<file path="src/rtl/simon_pkg.sv">
// Shared definitions for the Simon controller.
//   - state_t       : controller state encoding (INPUT, PLAYBACK, REPEAT, DONE)
//   - LED_MODE_*    : mode LED patterns shown for each state
//   - LED_SEL_*     : pattern LED source select (switches or memory)
//   - SIMON_*       : default DEPTH / AW / PW for the controller
package simon_pkg;

    typedef enum logic [1:0] {
        ST_INPUT    = 2'd0,
        ST_PLAYBACK = 2'd1,
        ST_REPEAT   = 2'd2,
        ST_DONE     = 2'd3
    } state_t;

    localparam logic [2:0] LED_MODE_INPUT    = 3'b001;
    localparam logic [2:0] LED_MODE_PLAYBACK = 3'b010;
    localparam logic [2:0] LED_MODE_REPEAT   = 3'b100;
    localparam logic [2:0] LED_MODE_DONE     = 3'b111;

    localparam logic LED_SEL_SW  = 1'b0;
    localparam logic LED_SEL_MEM = 1'b1;

    localparam int SIMON_DEPTH = 64;
    localparam int SIMON_AW    = 6;
    localparam int SIMON_PW    = 4;

endpackage

</file>
<file path="src/rtl/simon_pattern_check.sv">
// Combinational guess/legality checker for the Simon controller.
// Ports:
//   pattern    in  PW  switch value (new entry or guess)
//   mem_rdata  in  PW  stored entry at the current address
//   eff_level  in  1   1 = hard (any pattern), 0 = easy (one-hot only)
//   legal      out 1   pattern may be stored at the current difficulty
//   match      out 1   pattern equals the stored entry
module simon_pattern_check #(
    parameter int PW = 4
) (
    input  logic [PW-1:0] pattern,
    input  logic [PW-1:0] mem_rdata,
    input  logic          eff_level,
    output logic          legal,
    output logic          match
);

    logic w_onehot;

    // $onehot is false for all-zero, so an empty pattern is illegal in easy mode.
    assign w_onehot = $onehot(pattern);
    assign legal    = eff_level | w_onehot;
    assign match    = (pattern == mem_rdata);

endmodule

</file>
<file path="src/rtl/simon_ctrl.sv">
// Control FSM and sequencing counters for the Simon game datapath.
// Every rising pclk edge is one user press. Flow:
//   INPUT -> PLAYBACK -> REPEAT -> (INPUT | DONE)
// Ports:
//   pclk       in  1   press clock
//   rst        in  1   asynchronous active-low reset
//   level      in  1   difficulty for the first entry (1 = hard, 0 = easy)
//   pattern    in  PW  new entry in INPUT, guess in REPEAT
//   mem_rdata  in  PW  pattern memory read data (async read of mem_addr)
//   mem_we     out 1   pattern memory write strobe
//   mem_addr   out AW  write address in INPUT, read address otherwise
//   led_sel    out 1   0 = LEDs show switches, 1 = LEDs show memory
//   mode_leds  out 3   current state indication
//   won        out 1   set in DONE after a full DEPTH-long correct repeat
module simon_ctrl
    import simon_pkg::*;
#(
    parameter int DEPTH = simon_pkg::SIMON_DEPTH,
    parameter int AW    = simon_pkg::SIMON_AW,
    parameter int PW    = simon_pkg::SIMON_PW
) (
    input  logic          pclk,
    input  logic          rst,
    input  logic          level,
    input  logic [PW-1:0] pattern,
    input  logic [PW-1:0] mem_rdata,
    output logic          mem_we,
    output logic [AW-1:0] mem_addr,
    output logic          led_sel,
    output logic [2:0]    mode_leds,
    output logic          won
);

    localparam int          CNT_W    = AW + 1;
    localparam logic [AW:0] CNT_ONE  = CNT_W'(1);
    localparam logic [AW:0] CNT_FULL = CNT_W'(DEPTH);
    localparam logic [AW-1:0] IDX_ONE = AW'(1);

    state_t        r_st;
    logic [AW:0]   r_cnt;
    logic [AW-1:0] r_idx;
    logic          r_level;
    logic          r_won;

    state_t        w_st_next;
    logic [AW:0]   w_cnt_next;
    logic [AW-1:0] w_idx_next;
    logic          w_level_next;
    logic          w_won_next;

    logic w_cnt_zero;
    logic w_eff_level;
    logic w_legal;
    logic w_match;
    logic w_idx_last;
    logic w_full;

    // The difficulty is only sampled while the game is empty; afterwards
    // the latched copy governs, so flipping the switch mid-game is ignored.
    assign w_cnt_zero  = (r_cnt == '0);
    assign w_eff_level = w_cnt_zero ? level : r_level;
    assign w_idx_last  = ({1'b0, r_idx} == (r_cnt - CNT_ONE));
    assign w_full      = (r_cnt == CNT_FULL);

    simon_pattern_check #(
        .PW (PW)
    ) u_check (
        .pattern   (pattern),
        .mem_rdata (mem_rdata),
        .eff_level (w_eff_level),
        .legal     (w_legal),
        .match     (w_match)
    );

    always_ff @(posedge pclk or negedge rst) begin
        if (!rst) begin
            r_st    <= ST_INPUT;
            r_cnt   <= '0;
            r_idx   <= '0;
            r_level <= 1'b0;
            r_won   <= 1'b0;
        end else begin
            r_st    <= w_st_next;
            r_cnt   <= w_cnt_next;
            r_idx   <= w_idx_next;
            r_level <= w_level_next;
            r_won   <= w_won_next;
        end
    end

    always_comb begin
        w_st_next    = r_st;
        w_cnt_next   = r_cnt;
        w_idx_next   = r_idx;
        w_level_next = r_level;
        w_won_next   = r_won;
        mem_we       = 1'b0;
        mem_addr     = r_idx;
        led_sel      = LED_SEL_SW;
        mode_leds    = LED_MODE_INPUT;

        case (r_st)
            ST_INPUT: begin
                mode_leds = LED_MODE_INPUT;
                mem_addr  = r_cnt[AW-1:0];
                // Gated by rst so a reset held across an edge never writes.
                mem_we    = w_legal & rst;
                if (w_legal) begin
                    w_cnt_next = r_cnt + CNT_ONE;
                    w_idx_next = '0;
                    w_st_next  = ST_PLAYBACK;
                    if (w_cnt_zero) begin
                        w_level_next = level;
                    end
                end
            end
            ST_PLAYBACK: begin
                mode_leds = LED_MODE_PLAYBACK;
                led_sel   = LED_SEL_MEM;
                if (w_idx_last) begin
                    w_idx_next = '0;
                    w_st_next  = ST_REPEAT;
                end else begin
                    w_idx_next = r_idx + IDX_ONE;
                end
            end
            ST_REPEAT: begin
                mode_leds = LED_MODE_REPEAT;
                if (!w_match) begin
                    w_idx_next = '0;
                    w_won_next = 1'b0;
                    w_st_next  = ST_DONE;
                end else if (w_idx_last) begin
                    w_idx_next = '0;
                    if (w_full) begin
                        w_won_next = 1'b1;
                        w_st_next  = ST_DONE;
                    end else begin
                        w_st_next  = ST_INPUT;
                    end
                end else begin
                    w_idx_next = r_idx + IDX_ONE;
                end
            end
            ST_DONE: begin
                mode_leds  = LED_MODE_DONE;
                led_sel    = LED_SEL_MEM;
                w_idx_next = w_idx_last ? '0 : (r_idx + IDX_ONE);
            end
            default: begin
                w_st_next = ST_INPUT;
            end
        endcase
    end

    assign won = r_won;

endmodule
</file>
<file path="config.mk">
export PLATFORM = ihp-sg13g2
export DESIGN_NAME = simon_ctrl
export DESIGN_NICKNAME = d
export VERILOG_FILES = /design/src/rtl/simon_pkg.sv /design/src/rtl/simon_pattern_check.sv /design/src/rtl/simon_ctrl.sv
export SDC_FILE = /design/constraint.sdc
export NUM_CORES = 1
export LEC_CHECK = 0
export ABC_AREA = 1
export CORE_UTILIZATION = 52
export DETAILED_ROUTE_END_ITERATION = 8
export DONT_BUFFER_PORTS = 1
export PLACE_DENSITY_LB_ADDON = 0.05
export SETUP_SLACK_MARGIN = 0.4
export SLEW_MARGIN = 20
export SYNTH_ARGS = -nofsm -noshare
export SYNTH_HDL_FRONTEND = slang
export SYNTH_SLANG_ARGS = --single-unit
</file>
<file path="constraint.sdc">
create_clock -name pclk -period 1.8 [get_ports pclk]
set_input_delay 0.27 -clock pclk [delete_from_list [all_inputs] [get_ports pclk]]
set_output_delay 0.27 -clock pclk [all_outputs]
set_load 0.02 [all_outputs]
</file>
<file path="ihp-sg13g2_excerpts/config.mk">
# From ihp-sg13g2/config.mk (excerpt)
# The design's config.mk overrides what is set with ?=.
export DONT_USE_CELLS += \
sg13g2_lgcp_1 \
sg13g2_sighold \
sg13g2_slgcp_1 \
sg13g2_dfrbp_2
export IO_PLACER_V ?= Metal2
export IO_PLACER_H ?= Metal3
export MIN_ROUTING_LAYER    ?= Metal2
export MAX_ROUTING_LAYER    ?= Metal5
</file>
<file path="ihp-sg13g2_excerpts/tech.lef">
# From ihp-sg13g2/lef/sg13g2_tech.lef (excerpt)
LAYER Metal2
  TYPE ROUTING ;
  DIRECTION VERTICAL ;
  PITCH 0.48 ;
  WIDTH 0.20 ;
END Metal2
LAYER Metal3
  TYPE ROUTING ;
  DIRECTION HORIZONTAL ;
  PITCH 0.42 ;
  WIDTH 0.20 ;
END Metal3
LAYER Metal4
  TYPE ROUTING ;
  DIRECTION VERTICAL ;
  PITCH 0.48 ;
  WIDTH 0.20 ;
END Metal4
LAYER Metal5
  TYPE ROUTING ;
  DIRECTION HORIZONTAL ;
  PITCH 0.42 ;
  WIDTH 0.20 ;
END Metal5
# From ihp-sg13g2/lef/sg13g2_stdcell.lef (excerpt)
SITE CoreSite
  CLASS CORE ;
  SIZE 0.48 BY 3.78 ;
END CoreSite
</file>
<file path="ihp-sg13g2_excerpts/setRC.tcl">
# From ihp-sg13g2/setRC.tcl (excerpt)
# kohm/um and pF/um, for estimates until the routed wires are extracted.
set_layer_rc -layer Metal2 -resistance 2.53519E-03 -capacitance 1.69121E-04
set_layer_rc -layer Metal3 -resistance 1.54329E-03 -capacitance 1.82832E-04
set_layer_rc -layer Metal4 -resistance 6.31424E-04 -capacitance 1.66454E-04
set_layer_rc -layer Metal5 -resistance 6.84051E-04 -capacitance 8.57431E-05
set_wire_rc -signal -resistance 2.07259E-03 -capacitance 1.73072E-04
set_wire_rc -clock -resistance 2.48603E-03 -capacitance 1.44812E-04
</file>
<file path="ihp-sg13g2_excerpts/cells.lib">
/* An excerpt, not the whole library; the values are those that the flow read. Cells: for some kinds
   of gate, the type with the most total area after synthesis (run 1). It also covers part of the
   worst setup path after synthesis (run 1). Some of that path's arcs have their delay table, in
   full. Everything else is left out. */
/* ihp-sg13g2/lib/sg13g2_stdcell_typ_1p20V_25C.lib */
library (sg13g2_stdcell_typ_1p20V_25C) {
  delay_model : table_lookup;
  capacitive_load_unit (1,pf);
  leakage_power_unit : "1pW";
  time_unit : "1ns";
  voltage_unit : "1V";
  input_threshold_pct_fall : 50;
  input_threshold_pct_rise : 50;
  nom_temperature : 25;
  nom_voltage : 1.2;
  output_threshold_pct_fall : 50;
  output_threshold_pct_rise : 50;
  slew_lower_threshold_pct_fall : 20;
  slew_lower_threshold_pct_rise : 20;
  slew_upper_threshold_pct_fall : 80;
  slew_upper_threshold_pct_rise : 80;
  operating_conditions (sg13g2_stdcell_typ_1p20V_25C) {
    process : 1;
    temperature : 25;
    voltage : 1.2;
  }
  lu_table_template (TIMING_DELAY_7x7ds1) {
    variable_1 : input_net_transition;
    variable_2 : total_output_net_capacitance;
  }
  cell (sg13g2_dfrbpq_1) {
    area : 48.9888;
    cell_leakage_power : 510.516;
    pin (Q) {
      direction : "output";
      function : "IQ";
      timing () {
        related_pin : "CLK";
        timing_sense : non_unate;
        timing_type : rising_edge;
        cell_fall (TIMING_DELAY_7x7ds1) {
          index_1 ("0.0186, 0.0966, 0.174, 0.3294, 0.6408, 1.263, 2.5074");
          index_2 ("0.001, 0.0234, 0.039, 0.0648, 0.108, 0.18, 0.3");
          values ( \
            "0.154285, 0.209118, 0.243731, 0.300859, 0.396453, 0.555453, 0.820278", \
            "0.191894, 0.246853, 0.281603, 0.338701, 0.434144, 0.593605, 0.857955", \
            "0.217177, 0.272107, 0.306819, 0.363899, 0.459339, 0.618299, 0.883161", \
            "0.253708, 0.308658, 0.343414, 0.400468, 0.495945, 0.654813, 0.919667", \
            "0.304544, 0.359502, 0.394272, 0.451322, 0.546755, 0.705678, 0.97054", \
            "0.373717, 0.428682, 0.463415, 0.520528, 0.615938, 0.774976, 1.03977", \
            "0.460282, 0.51517, 0.549932, 0.607023, 0.702482, 0.861511, 1.12629" \
          );
        }
      }
    }
    pin (CLK) {
      direction : "input";
      capacitance : 0.00276968;
    }
    pin (D) {
      direction : "input";
      capacitance : 0.00141962;
    }
    pin (RESET_B) {
      direction : "input";
      capacitance : 0.00508666;
    }
    ff (IQ,IQN) {
      clear : "RESET_B'";
      clocked_on : "CLK";
      next_state : "D";
    }
  }
  cell (sg13g2_nand2_1) {
    area : 7.2576;
    cell_leakage_power : 81.2456;
    pin (Y) {
      direction : "output";
      function : "!(A*B)";
      timing () {
        related_pin : "A";
        timing_sense : negative_unate;
        timing_type : combinational;
        cell_rise (TIMING_DELAY_7x7ds1) {
          index_1 ("0.0186, 0.0966, 0.174, 0.3294, 0.6408, 1.263, 2.5074");
          index_2 ("0.001, 0.0234, 0.039, 0.0648, 0.108, 0.18, 0.3");
          values ( \
            "0.022718, 0.0868603, 0.130096, 0.20142, 0.320847, 0.520133, 0.85146", \
            "0.0437056, 0.129513, 0.174291, 0.246105, 0.365471, 0.565524, 0.89649", \
            "0.0541793, 0.163308, 0.213434, 0.287968, 0.407899, 0.606988, 0.938816", \
            "0.0673349, 0.215685, 0.278617, 0.36541, 0.493274, 0.695091, 1.0268", \
            "0.0822709, 0.29173, 0.37664, 0.49014, 0.644312, 0.865312, 1.20561", \
            "0.0964593, 0.388683, 0.511224, 0.665425, 0.871485, 1.1448, 1.53076", \
            "0.10454, 0.507495, 0.681373, 0.905076, 1.19194, 1.56387, 2.05647" \
          );
        }
      }
    }
    pin (A) {
      direction : "input";
      capacitance : 0.00288593;
    }
    pin (B) {
      direction : "input";
      capacitance : 0.00297812;
    }
  }
  cell (sg13g2_nor2b_1) {
    area : 9.072;
    pin (Y) {
      direction : "output";
      function : "!(A+!B_N)";
      timing () {
        related_pin : "A";
        timing_sense : negative_unate;
        timing_type : combinational;
        cell_rise (TIMING_DELAY_7x7ds1) {
          index_1 ("0.0186, 0.0966, 0.174, 0.3294, 0.6408, 1.263, 2.5074");
          index_2 ("0.001, 0.0234, 0.039, 0.0648, 0.108, 0.18, 0.3");
          values ( \
            "0.035322, 0.168088, 0.258256, 0.406608, 0.655046, 1.06863, 1.75833", \
            "0.0582541, 0.20336, 0.293643, 0.442558, 0.691437, 1.1055, 1.79641", \
            "0.0706163, 0.236802, 0.328509, 0.477004, 0.725775, 1.13966, 1.83025", \
            "0.0874777, 0.29499, 0.396034, 0.549591, 0.798989, 1.21307, 1.90281", \
            "0.110197, 0.382883, 0.507566, 0.682776, 0.945476, 1.363, 2.05223", \
            "0.139934, 0.503086, 0.664438, 0.88547, 1.19399, 1.64713, 2.34657", \
            "0.178388, 0.659803, 0.878622, 1.17002, 1.56731, 2.11396, 2.89765" \
          );
        }
      }
    }
    pin (A) {
      direction : "input";
      capacitance : 0.00292348;
    }
    pin (B_N) {
      direction : "input";
      capacitance : 0.00226593;
    }
  }
  cell (sg13g2_xnor2_1) {
    area : 14.5152;
    cell_leakage_power : 194.767;
    pin (Y) {
      direction : "output";
      function : "!(A^B)";
    }
    pin (A) {
      direction : "input";
      capacitance : 0.00562179;
    }
    pin (B) {
      direction : "input";
      capacitance : 0.00508831;
    }
  }
}
</file>
Yosys cells after proc, flatten, opt, wreduce, memory -nomap -nowiden
Cells that the tools add are included.

Logic and storage cells: 50. Output and inout port bits: 12. Register bits: 17.

Muxes and demuxes: 18. Add/subtract/negate cells: 6. Bitwise operators: 2. Eq/ne operators: 12. Reductions and logical operators: 7.

Operators with widths (count): $mux 6 (4); $pmux 6 s3 (1); $pmux 3 s4 (1); $mux 2 (5); $add 7x1->7 const B (1); $eq 6x7->1 (1); $eq 7x7->1 const B (1); $logic_not 7->1 (1); $sub 7x1->7 const B (1); $add 6x1->6 const B (1); $mux 1 (6); $pmux 2 s3 (1); $add 1x1->2 (2); $eq 2x2->1 const B (2); $eq 4x4->1 (1); $ne 2x1->1 const B (2); $ne 2x2->1 const B (2); $reduce_and 4->1 (1); $add 3x3->3 (1); $eq 3x1->1 const B (1); $ne 3x3->1 const B (1); $reduce_and 3->1 (1); $reduce_bool 3->1 (1); $eq 2x1->1 const B (1); 5 further kinds (5).

Depth between registers and ports, before layout
Gate-level depths: netlist (run 1).

Depth in word-level cells: 6. Mapped depth: 15. Depth with buffers taken out: 15.

Cells and area by module
From an unflattened synthesis (run 1), not the netlist that was laid out.

Cell total of the unflattened synthesis: 164. Area total of the unflattened synthesis: 2121.0 µm².

Modules (own cells, without submodules): simon_ctrl (area each 1957.7 µm², times used 1, seq. area each 832.8 µm², cells an instance 146); simon_pattern_check (area each 163.3 µm², times used 1, seq. area each 0.0 µm², cells an instance 18).

Least setup slack after synthesis (run 1)
No wires, ideal clock.

Path type: flip-flop to output port. Start: register r_cnt[0]. End: output port mem_we. Cell stages (with the launch flop): 10. Arrival time: 1.073 ns. Slack: 0.457 ns. Cells stage by stage: dfrbpq_1 -> nor2_2 -> nand4_1 -> nor2_2 -> nand2_2 -> nand2b_1 -> o21ai_1 -> nand2_1 -> nand2_2 -> nor2b_1.

Cells in the longest elaborated chain, start to end: 5.

Ends and longest elaborated chain: from (decl) (line simon_ctrl.sv:40) `logic [AW:0] r_cnt;`; from (signal assigned) (line simon_ctrl.sv:84) `r_cnt <= w_cnt_next;`; $logic_not 7->1 (line simon_ctrl.sv:60) `assign w_cnt_zero = (r_cnt == '0);`; $mux 1; $or 1x1->1 (line simon_pattern_check.sv:22) `assign legal = eff_level | w_onehot;`; $and 1x1->1 (line simon_ctrl.sv:107) `mem_we = w_legal & rst;`; $mux 1 (line simon_ctrl.sv:102) `case (r_st)`; to (decl) (line simon_ctrl.sv:27) `output logic mem_we,`.

No other way between the ends.

Worst setup path after layout (run 1)
Start: register r_cnt[2]. End: output port mem_we.

Same word-level chain as after synthesis.

Cells and area after synthesis (run 1), for the excerpt's cell types
Instances and area: dfrbpq_1 (count 17, total area 832.8 µm²); nand2_1 (count 40, total area 290.3 µm²); xnor2_1 (count 14, total area 203.2 µm²); nor2b_1 (count 4, total area 36.3 µm²); other types (16) (count 86, total area 738.4 µm²); total (count 161, total area 2101.0 µm²).

Worst setup path after synthesis (run 1), arc by arc
No wires, ideal clock.

Path type: flip-flop to output port. Launch clock arrival: 0.0000 ns.

Arcs: dfrbpq_1 (arc CLK -> Q, edge in and out rise -> fall, input slew 0.0000 ns, fanout 6, output load 0.0254 pF, arc delay 0.2046 ns); nor2_2 (arc B -> Y, edge in and out fall -> rise, input slew 0.0847 ns, fanout 4, output load 0.0139 pF, arc delay 0.0942 ns); nand4_1 (arc A -> Y, edge in and out rise -> fall, input slew 0.0837 ns, fanout 3, output load 0.0112 pF, arc delay 0.1629 ns); nor2_2 (arc B -> Y, edge in and out fall -> rise, input slew 0.1622 ns, fanout 2, output load 0.0086 pF, arc delay 0.0934 ns); nand2_2 (arc A -> Y, edge in and out rise -> fall, input slew 0.0772 ns, fanout 2, output load 0.0061 pF, arc delay 0.0563 ns); nand2b_1 (arc B -> Y, edge in and out fall -> rise, input slew 0.0412 ns, fanout 1, output load 0.0033 pF, arc delay 0.0408 ns); o21ai_1 (arc B1 -> Y, edge in and out rise -> fall, input slew 0.0324 ns, fanout 4, output load 0.0119 pF, arc delay 0.0819 ns); nand2_1 (arc A -> Y, edge in and out fall -> rise, input slew 0.0862 ns, fanout 2, output load 0.0087 pF, arc delay 0.0693 ns); nand2_2 (arc A -> Y, edge in and out rise -> fall, input slew 0.0592 ns, fanout 7, output load 0.0229 pF, arc delay 0.0918 ns); nor2b_1 (arc A -> Y, edge in and out fall -> rise, input slew 0.0882 ns, fanout 1, output load 0.0200 pF, arc delay 0.1777 ns).

Arrival time: 1.0731 ns. Required time: 1.5300 ns. Slack: 0.4569 ns.

==> results of run 1 <==
[sequential cells by signal, summed over array words and instances (netlist names)]
signal   count
r_idx        6
r_cnt        7
r_st         2
r_level      1
won          1
[power groups by stage]
stage | registers [W] | logic [W] | clock network (W)
floorplan | 0.000722 | 0.000347 | 0
global placement | 0.000755 | 0.000396 | 0
detailed placement | 0.000757 | 0.000402 | 0
CTS | 0.000746 | 0.000439 | 0.000149
global route | 0.000762 | 0.000574 | 0.000162
finish | 0.000749 | 0.000518 | 0.000144
[through the flow]
step                std cells  worst slack [ns]
global route              190             0.180
finish                    190             0.339
detailed placement        161             0.212
CTS                       180             0.324
global placement          161             0.322
floorplan                 161             0.457
[layer usage]
metal | up-vias | track usage [%] | share of wire [%]
Metal5 | - | 0 | 0
Metal4 | 0 | 0 | 3.3
Metal3 | 19 | 9.47 | 43
Metal2 | 476 | 15.9 | 53
Metal1 | 574 | - | -
[how the worst max path moves through the flow]
| stage | from | to | slack, ns | cells after the start |
|---|---|---|---|---|
| final | r_cnt[2]$_DFFE_PN0P_ | mem_we | 0.34 | 8 |
| after detailed placement | r_cnt[0]$_DFFE_PN0P_ | r_st[1]$_DFFE_PN0P_ | 0.21 | 10 |
| after floorplan | r_cnt[0]$_DFFE_PN0P_ | mem_we | 0.46 | 9 |
| after CTS | r_cnt[3]$_DFFE_PN0P_ | mem_we | 0.32 | 9 |
| after global routing | r_cnt[1]$_DFFE_PN0P_ | mem_we | 0.18 | 9 |
| after global placement | r_cnt[0]$_DFFE_PN0P_ | r_st[1]$_DFFE_PN0P_ | 0.32 | 10 |
[cells by family after synthesis]
logic type	synth area share (%)
buffers and inverters	6.22
AND/OR/NAND/NOR	31.3
AO/OA/AOI/OAI	9.67
XOR/XNOR	13.1
flip-flops	39.6
[critical path, stage by stage, from the launching register on]
cell and delay [ns]:
dfrbpq_2 0.20, inv_2 0.06, nand4_1 0.17, nor2_2 0.10
nand2_2 0.07, o21ai_1 0.18, nand2_2 0.10, nand2_2 0.05
nor2b_2 0.06
[timing repair]
action	in CTS	in global routing
endpoints found under the setup margin	17	21
resized for setup	5	27
pin swaps	5	10
hold buffers	0	0
setup buffers	11	10
[cell usage in the layout, fill, tap and decap left out, types with 7 or more instances in the layout]
cell / n
nand3_1: 7
nor2_1: 10
buf_1: 18
dfrbpq_2: 7
nor2_2: 9
nand2_1: 32
dfrbpq_1: 10
nand2_2: 11
o21ai_1: 12
inv_1: 19
buf_2: 8
xnor2_1: 14
[final cells by class]
cell class | count | area share (%)
multi-input cells | 122 | 49.5
repair buffers | 23 | 8.04
clock buffers | 5 | 1.86
flip-flops and latches | 17 | 34.7
inverters | 20 | 5.21
clock inverters | 3 | 0.670
==> metrics, run 1 <==
Yosys top cell area share approximately 40%; starting density of the core around 55%; multi-input logic area 1210 µm²; Skew-Pair Late Insertion Delay between 0.15 and 0.2 ns; register area share after synthesis between 30% and 40%; Die W approximately 100 µm; RePlAce Congestion roughly 0.6; Die Area roughly 9700 µm²; Via density around 5.6; tap cell count 0; Clock Power Share about 10%; clock buffer depth 2; most common library cells after synthesis 40 x nand2_1, 17 x dfrbpq_1, 16 x inv_1; WL final approximately 4100 µm; synth warn 1; GRT Util Overall under 10%; Layout fillers between 200 and 250; Peak VDD IR 2.70 mV; DRT Pass-1 Iters 4; vias in the first global route roughly 1000; fin nets 200; Slew @ Worst Pin roughly 0.28 ns; setup slack, reg-to-reg about 0.38 ns; post-synth cell types 20; Final Hold Viols 0; Cells after Synth 161; CTS tree built; post-route setup TNS 0 ns; wire per inst approximately 22 µm; most common cell in the netlist nand2_1; Metal2 WL about 2200 µm; htree depth 2; RSZ-0062 raised after global routing yes; clk_skew 0.00424 ns; fin. max-slew vios 0; Placed Area approximately 2100 µm²; wire length on Metal3 1790 µm; Die Y between 90 and 100 µm; sequential share of power ~53%; r2r worst-path depth 11; count of final setup violators 0; WHS 0.176 ns; Clock Sinks 17; layout cell share with drive strength beyond 1 24.2%; row cnt 16; Tcrit/Tclk final 81.2%; Period minus WS final 1.46 ns; Setup CP Type register to primary output; max-fanout violation count 0; Sw Share ~35%; Synth area leader dfrbpq_1; final core area utilization ~64%; relative slew slack approximately 89%; DR iter-0 viols between 60 and 70; Int Pwr ~0.0009 W; register area 846 µm²; Min-Delay Path Class input port to async pin; Port Buf Inserts 0; Arrival @ worst endpoint roughly 1.2 ns; Most used DFF post-synth dfrbpq_1; remaining antenna violation count 0; core outline area between 3000 and 4000 µm²; Critical Path Source Type register; design area 2440 µm²; Fmax achieved 0.684 GHz; Syn Area/Cell ~13 µm²; Layout Area Growth over Synthesis 16.0%; critical path required time 1.53 ns; pwr dens 579 nW/µm²; synthesized cell area around 2100 µm²; Vias roughly 1100; total power about 0.0014 W; Max-Cap Viols 0; Antenna Cells 0; hpwl dp about 3000 µm; Worst R2R End r_cnt[6]$_DFFE_PN0P_; Ports 23; status complete, no violations; routed length on Metal4 between 100 and 150 µm; CTS Buf Count 5; Worst Path Max Fanout 5; crit path capture type primary output; clk slew on worst S/H paths ~0.050 ns; Synth Register Bits 17; Sw Pwr approximately 0.00049 W; initial antenna violation count 0; # DRC 0; leakage dissipation 93.3 nW; top post-synthesis cells by area dfrbpq_1 40%, nand2_1 14%, xnor2_1 9.7%, nor2_1 5.2%, o21ai_1 5.2%; first-pass GRT wire length 6360 µm; reg2reg start r_cnt[2]$_DFFE_PN0P_; Mapped Nets 172; Clock Root Buffer buf_2; largest net degree at the start of global routing 19; Comb power frac ~37%; total grt overflow 0
(Power assumes the default switching activity.)
==> run 2, diff against run 1 <==
==> constraint.sdc (replaced) <==
create_clock -name pclk -period 1.2 [get_ports pclk]
set_input_delay 0.18 -clock pclk [delete_from_list [all_inputs] [get_ports pclk]]
set_output_delay 0.18 -clock pclk [all_outputs]
set_load 0.02 [all_outputs]
==> run 2 against run 1 <==
- the flow now finishes with violations (negative setup slack)
- hold slack got worse by 0.094 ns
- cell count grew 23%
- critical endpoint unchanged
- combinational power increased by 120%
- sequential share of layout area fell by 6.6 points
- clock skew is 0.00075 ns higher
- clock power grew 56%
- routed wire length increased by 18%
- register-to-register slack worse by 0.58 ns
- highest routed layer unchanged
- non-clock buffer count grew 43
- largest cell class unchanged
==> metrics, run 2 (synthesized netlist as in run 1, its figures left out) <==
status finished, violations left (was complete, no violations); failing checks negative setup slack; routed length on Metal4 588 µm (was 136 µm); Via density 5.60 (was 5.63); Die Y 98.6 µm (unchanged); design area 2990 µm² (was 2440 µm²); Layout Area Growth over Synthesis 42.1% (was 16.0%); clk slew on worst S/H paths 0.06 ns (was 0.05 ns); commonest non-fill, non-tap cell in the layout buf_1 (was nand2_1); pwr dens 826 nW/µm² (was 579 nW/µm²); top sig layer Metal4 (unchanged); most frequent cells in the layout 46 x buf_1, 23 x nand2_2, 20 x nand2_1, 19 x inv_1, 15 x buf_2 (was 32 x nand2_1, 19 x inv_1, 18 x buf_1, 14 x xnor2_1, 12 x o21ai_1); row cnt 16 (unchanged); critical path required time 1.02 ns (was 1.53 ns); crit path capture type primary output (unchanged); Final Hold Viols 0 (unchanged); relative slew slack 89.9% (was 88.7%); setup slack, reg-to-reg -0.20 ns (was 0.38 ns); count of final setup violators 18 (was 0); layout cell share with drive strength beyond 1 31.3% (was 24.2%); Skew-Pair Late Insertion Delay 0.19 ns (about the same); GRT Util Overall 7.34% (was 6.15%); Critical Path Source Type register (unchanged); starting density of the core 55.2% (unchanged); Ports 23 (unchanged); CTS Buf Count 5 (unchanged); Largest Register r_cnt (unchanged); first-pass GRT wire length 7620 µm (was 6360 µm); Setup WS post-layout -0.198 ns (was 0.339 ns); Placed Area 2420 µm² (was 2100 µm²); max-fanout violation count 0 (unchanged); Die Area 9720 µm² (unchanged); DR iter-0 viols 80 (was 65); Setup CP Type register to primary output (unchanged); htree depth 2 (unchanged); Antenna Cells 0 (unchanged); WL final 4840 µm (was 4110 µm); fin nets 243 (was 200); Clock Root Buffer buf_2 (unchanged); Peak VDD IR 6.48 mV (was 2.70 mV); Min-Delay Path Class input port to async pin (unchanged); Vias 1305 (was 1069); number of flip-flops in the largest register 7 (unchanged); WHS 0.0821 ns (was 0.176 ns); wire per inst 20.8 µm (was 21.7 µm); total grt overflow 0 (unchanged); tap cell count 0 (unchanged); RePlAce Congestion 0.599 (was 0.597); remaining antenna violation count 0 (unchanged); Cell Count, Final, Fillers Out 233 (was 190); post-route setup TNS -3.10 ns (was 0 ns); DRT Pass-1 Iters 4 (unchanged); core outline area 3800 µm² (unchanged); hpwl dp 3260 µm (was 3020 µm); Period minus WS final between 1 and 1.5 ns; Worst Path Max Fanout 3 (was 5); fin. max-slew vios 0 (unchanged); clk_skew 0.00499 ns (was 0.00424 ns); Port Buf Inserts 0 (unchanged); Tcrit/Tclk final 117%; CTS tree built (unchanged); Fmax achieved 0.715 GHz; RSZ-0062 raised after global routing yes (unchanged); vias in the first global route 1285 (was 1047); Die W 98.6 µm (unchanged); largest net degree at the start of global routing 19 (unchanged); Slew @ Worst Pin 0.253 ns (was 0.282 ns); Metal2 WL 2320 µm (was 2190 µm); leakage dissipation 75.3 nW (was 93.3 nW); # DRC 0 (unchanged); Max-Cap Viols 0 (unchanged); Inst Count DP 199 (was 161); biggest regs r_cnt: 7 flops, r_idx: 6 flops, r_st: 2 flops (unchanged); Clock Sinks 17 (unchanged); CTS Hold Bufs 0 (unchanged); clock buffer depth 2 (unchanged); Arrival @ worst endpoint 1.22 ns (was 1.19 ns); initial antenna violation count 0 (unchanged); wire length on Metal3 1940 µm (was 1790 µm); final core area utilization 78.5% (was 64.1%)
-- run 2: changes by cell type in the layout (fill, tap and decap cells not counted), sizes merged --
cell / delta
buf: +43
-- run 2: metrics by stage --
step / power [W] / setup WS, ns
CTS: 0.00231 / -0.147
finish: 0.00247 / -0.198
global placement: 0.00188 / -0.0582
detailed placement: 0.00190 / -0.103
floorplan: 0.00163 / -0.0935
global route: 0.00263 / -0.390
-- run 2: worst paths after layout --
| check | from | end | depth (start not counted) |
|---|---|---|---|
| worst min-delay path | rst | r_idx[5]$_DFFE_PN0P_ | 0 |
| worst min register to register | r_level$_DFFE_PN0P_ | r_level$_DFFE_PN0P_ | 2 |
| worst max register to register | r_cnt[1]$_DFFE_PN0P_ | r_st[1]$_DFFE_PN0P_ | 18 |
| max in group asynchronous | rst | r_idx[3]$_DFFE_PN0P_ | 0 |
| min in group pclk | mem_rdata[2] | won$_DFFE_PN0P_ | 4 |
| worst max-delay path | r_cnt[1]$_DFFE_PN0P_ | mem_we | 9 |
-- run 2: worst max-delay path, stage by stage, from the launching register on --
cell and delay (ns):
dfrbpq_2 0.21, nor2_2 0.08, nand4_1 0.15, nor2_2 0.10, nand2_2 0.07, nand2b_1 0.05, o21ai_1 0.08, nand2_1 0.08
nand2_2 0.07, nor2b_2 0.11
-- run 2: cell type report --
| cell class | count | area, µm² |
|---|---|---|
| multi-input cells | 122 | 1270 |
| flip-flops and latches | 17 | 840 |
| fillers | 160 | 816 |
| repair buffers | 66 | 695 |
| inverters | 20 | 123 |
| clock buffers | 5 | 45.4 |
| clock inverters | 3 | 16.3 |
-- run 2: metal layers --
layer	vias up	GRT usage, %
Metal1	662	-
Metal2	572	18.7
Metal3	71	10.7
Metal4	0	1.13
Metal5	-	0
-- run 2: power by group --
part	switching, W	internal (W)	total, W
combinational	0.000604	0.000559	0.00116
clock	0.000135	0.0000903	0.000225
sequential	0.000106	0.000972	0.00108
total	0.000845	0.00162	0.00247
-- run 2: timing repair --
action | 4_1_cts | 5_1_grt
gates resized for setup | 38 | 21
gates cloned | 0 | 0
setup buffers | 15 | 11
setup endpoints to repair | 25 | 25
pin swaps | 8 | 15
==> run 3, diff against run 2 <==
--- a/config.mk
+++ b/config.mk
@@ -10,7 +10,7 @@
 export DETAILED_ROUTE_END_ITERATION = 8
 export DONT_BUFFER_PORTS = 1
 export PLACE_DENSITY_LB_ADDON = 0.05
-export SETUP_SLACK_MARGIN = 0.4
+export SETUP_SLACK_MARGIN = 0.02
 export SLEW_MARGIN = 20
 export SYNTH_ARGS = -nofsm -noshare
 export SYNTH_HDL_FRONTEND = slang
==> run 3 against run 2 <==
- the run still ends with negative setup slack unresolved
- final area shrank 9.2%
- clock power is essentially flat
- cell count shrank 6.4%
- clock skew rose by 0.0040 ns
- total power shrank 9.4%
- routed wire length is 13% lower
- hold slack hardly changed
- core utilization decreased by 7.3 points
- fmax grew 2.8%
- flip-flop and latch count did not move
- count of clock-buffer cells in the layout unchanged
- first-iteration DRC count is 36% higher
- critical path type is now register to register
- highest routed layer unchanged
==> metrics, run 3 (synthesized netlist as in run 1, its figures left out) <==
critical path required time 1.28 ns (was 1.02 ns); vias in the first global route 1132 (was 1285); Tcrit/Tclk final 113% (was 117%); CP Cell Sequence nor2_2 -> buf_1 -> buf_2 -> buf_1 -> nand2_2 -> nand2_2 -> nand2_2 -> xnor2_1 -> nand2_2 -> nor2_2 -> nand2_2 -> nand2_2 -> nand2_2 -> inv_4 -> nand2_2 -> nand2_2 (was nor2_2 -> nand4_1 -> nor2_2 -> nand2_2 -> nand2b_1 -> o21ai_1 -> nand2_1 -> nand2_2 -> nor2b_2); layout cell share with drive strength beyond 1 30.3% (was 31.3%); DRT Pass-1 Iters 4 (unchanged); Port Buf Inserts 0 (unchanged); Ports 23 (unchanged); count of final setup violators 18 (unchanged); relative slew slack 88.5% (was 89.9%); Sw Share 35.2% (was 34.3%); Placed Area 2350 µm² (was 2420 µm²); sequential share of power 47.2% (was 43.7%); layer with the highest usage Metal2 (unchanged); Int Pwr 0.00145 W (was 0.00162 W); Via density 5.34 (was 5.60); Clock Root Buffer buf_2 (unchanged); core outline area 3800 µm² (unchanged); Clock Power Share 10.2% (was 9.1%); critical path's largest stage delay 0.21 ns (about the same); Peak VDD IR 4.83 mV (was 6.48 mV); Largest Register r_cnt (unchanged); Die Area 9720 µm² (unchanged); clk_skew 0.00898 ns (was 0.00499 ns); Antenna Cells 0 (unchanged); total grt overflow 0 (unchanged); Comb power frac 42.6% (was 47.1%); # DRC 0 (unchanged); leakage dissipation 81.5 nW (was 75.3 nW); status finished, violations left (unchanged); design area 2710 µm² (was 2990 µm²); WL final 4200 µm (was 4840 µm); RSZ-0062 raised after global routing yes (unchanged); CTS tree built (unchanged); remaining antenna violation count 0 (unchanged); DR iter-0 viols 109 (was 80); initial antenna violation count 0 (unchanged); Worst Path Max Fanout 4 (was 3); GRT Util Overall 6.29% (was 7.34%); largest net degree at the start of global routing 19 (unchanged); biggest regs r_cnt: 7 flops, r_idx: 6 flops, r_st: 2 flops (unchanged); RePlAce Congestion 0.596 (was 0.599); Fmax achieved 0.735 GHz (was 0.715 GHz); max-fanout violation count 0 (unchanged); commonest non-fill, non-tap cell in the layout buf_1 (unchanged); Vias 1164 (was 1305); Layout Area Growth over Synthesis 29.0% (was 42.1%); most frequent cells in the layout 39 x buf_1, 26 x nand2_2, 18 x inv_1, 17 x nand2_1, 15 x dfrbpq_1 (was 46 x buf_1, 23 x nand2_2, 20 x nand2_1, 19 x inv_1, 15 x buf_2); CTS Hold Bufs 0 (unchanged); WHS 0.0821 ns (about the same); crit path capture type register (was primary output); Setup CP Type register to register (was register to primary output); fin. max-slew vios 0 (unchanged); first-pass GRT wire length 6680 µm (was 7620 µm); hpwl dp 3130 µm (was 3260 µm); Slew @ Worst Pin 0.289 ns (was 0.253 ns); Die Y 98.6 µm (unchanged); Skew-Pair Late Insertion Delay 0.19 ns (about the same); Clock Sinks 17 (unchanged); Die W 98.6 µm (unchanged); Period minus WS final 1.36 ns (was 1.40 ns); htree depth 2 (unchanged); pwr dens 824 nW/µm² (was 826 nW/µm²); GR Util Metal4 0% (was 1.13%); number of flip-flops in the largest register 7 (unchanged); Metal2 Usage GRT 16.0% (was 18.7%); Crit path top cell by count nand2_2; GR Layer Usage Metal3 9.90% (was 10.7%); register area 836 µm² (was 840 µm²); fin nets 228 (was 243); CTS Buf Count 5 (unchanged); wire per inst 19.3 µm (was 20.8 µm); Sw Pwr 0.000787 W (was 0.000845 W); failing checks negative setup slack (unchanged); Arrival @ worst endpoint 1.44 ns (was 1.22 ns); Layout fillers 198 (was 160); CP max stage cell dfrbpq_2 (unchanged); Critical Path Source Type register (unchanged); tap cell count 0 (unchanged); row cnt 16 (unchanged); Max-Cap Viols 0 (unchanged); starting density of the core 55.2% (unchanged); Min-Delay Path Class input port to async pin (unchanged); clock buffer depth 2 (unchanged); multi-input logic area 1270 µm² (about the same); Final Hold Viols 0 (unchanged); Setup WS post-layout -0.160 ns (was -0.198 ns); setup slack, reg-to-reg -0.16 ns (was -0.20 ns); clk slew on worst S/H paths 0.06 ns (about the same)
==> run 3: cell count changes in the layout (fill, tap and decap cells not counted), sizes merged <==
| cell | delta |
|---|---|
| buf | -15 |
==> run 3: worst max-delay path: cells and delay by family (launching register included) <==
family / cells / cell delay, ns
AND/OR/NAND/NOR: 11 / 0.64
buffers and inverters: 4 / 0.30
XOR/XNOR: 1 / 0.09
flip-flops: 1 / 0.21
==> run 3: routing by layer <==
metal,part of all wire [%],routed length (µm),up-vias
Metal1,-,-,633
Metal2,53,2240,509
Metal3,44,1840,22
Metal4,2.9,121,0
Metal5,0,0,-
==> run 3: timing repair <==
item / 4_1_cts / 5_1_grt
pin swaps: 10 / 10
cloned: 0 / 0
gates resized for setup: 21 / 28
hold endpoints to repair: 0 / 0
endpoints found under the setup margin: 20 / 24
setup buffers: 8 / 12
==> run 3: final timing paths <==
check	cells after the start	from	to
setup / recovery	16	r_cnt[1]$_DFFE_PN0P_	r_st[1]$_DFFE_PN0P_
hold / removal	0	rst	won$_DFFE_PN0P_
setup reg to reg	16	r_cnt[1]$_DFFE_PN0P_	r_st[1]$_DFFE_PN0P_
hold reg to reg	2	r_level$_DFFE_PN0P_	r_level$_DFFE_PN0P_
max in group asynchronous	0	rst	r_idx[5]$_DFFE_PN0P_
min in group pclk	4	mem_rdata[3]	won$_DFFE_PN0P_
==> run 3: layout make-up <==
type / instances / share of cell area [%]
clock buffer: 5 / 1.67
clock inverter: 3 / 0.602
inverter: 20 / 4.62
multi-input combinational: 122 / 46.9
sequential: 17 / 30.9
timing repair buffer: 51 / 15.4
==> run 3: power groups by stage <==
| stage | logic, W | registers, W | clock network [W] |
|---|---|---|---|
| after floorplan | 0.000523 | 0.00109 | 0 |
| after global placement | 0.000770 | 0.00106 | 0 |
| after detailed placement | 0.000787 | 0.00107 | 0 |
| after CTS | 0.000850 | 0.00105 | 0.000235 |
| after global routing | 0.00105 | 0.00107 | 0.000256 |
| final | 0.000952 | 0.00105 | 0.000228 |
==> run 3: metrics by stage <==
stage                     TNS, ns  cells  power [W]  setup slack [ns]  utilization, %
after global routing        -3.65    218    0.00238            -0.252            71.3
after CTS                   -1.14    208    0.00214            -0.101            66.9
after floorplan            -0.630    161    0.00161           -0.0957               -
after detailed placement   -0.783    193    0.00185            -0.115            61.9
after global placement     -0.193    193    0.00183           -0.0834            61.9
final                       -1.69    218    0.00223            -0.160            71.3
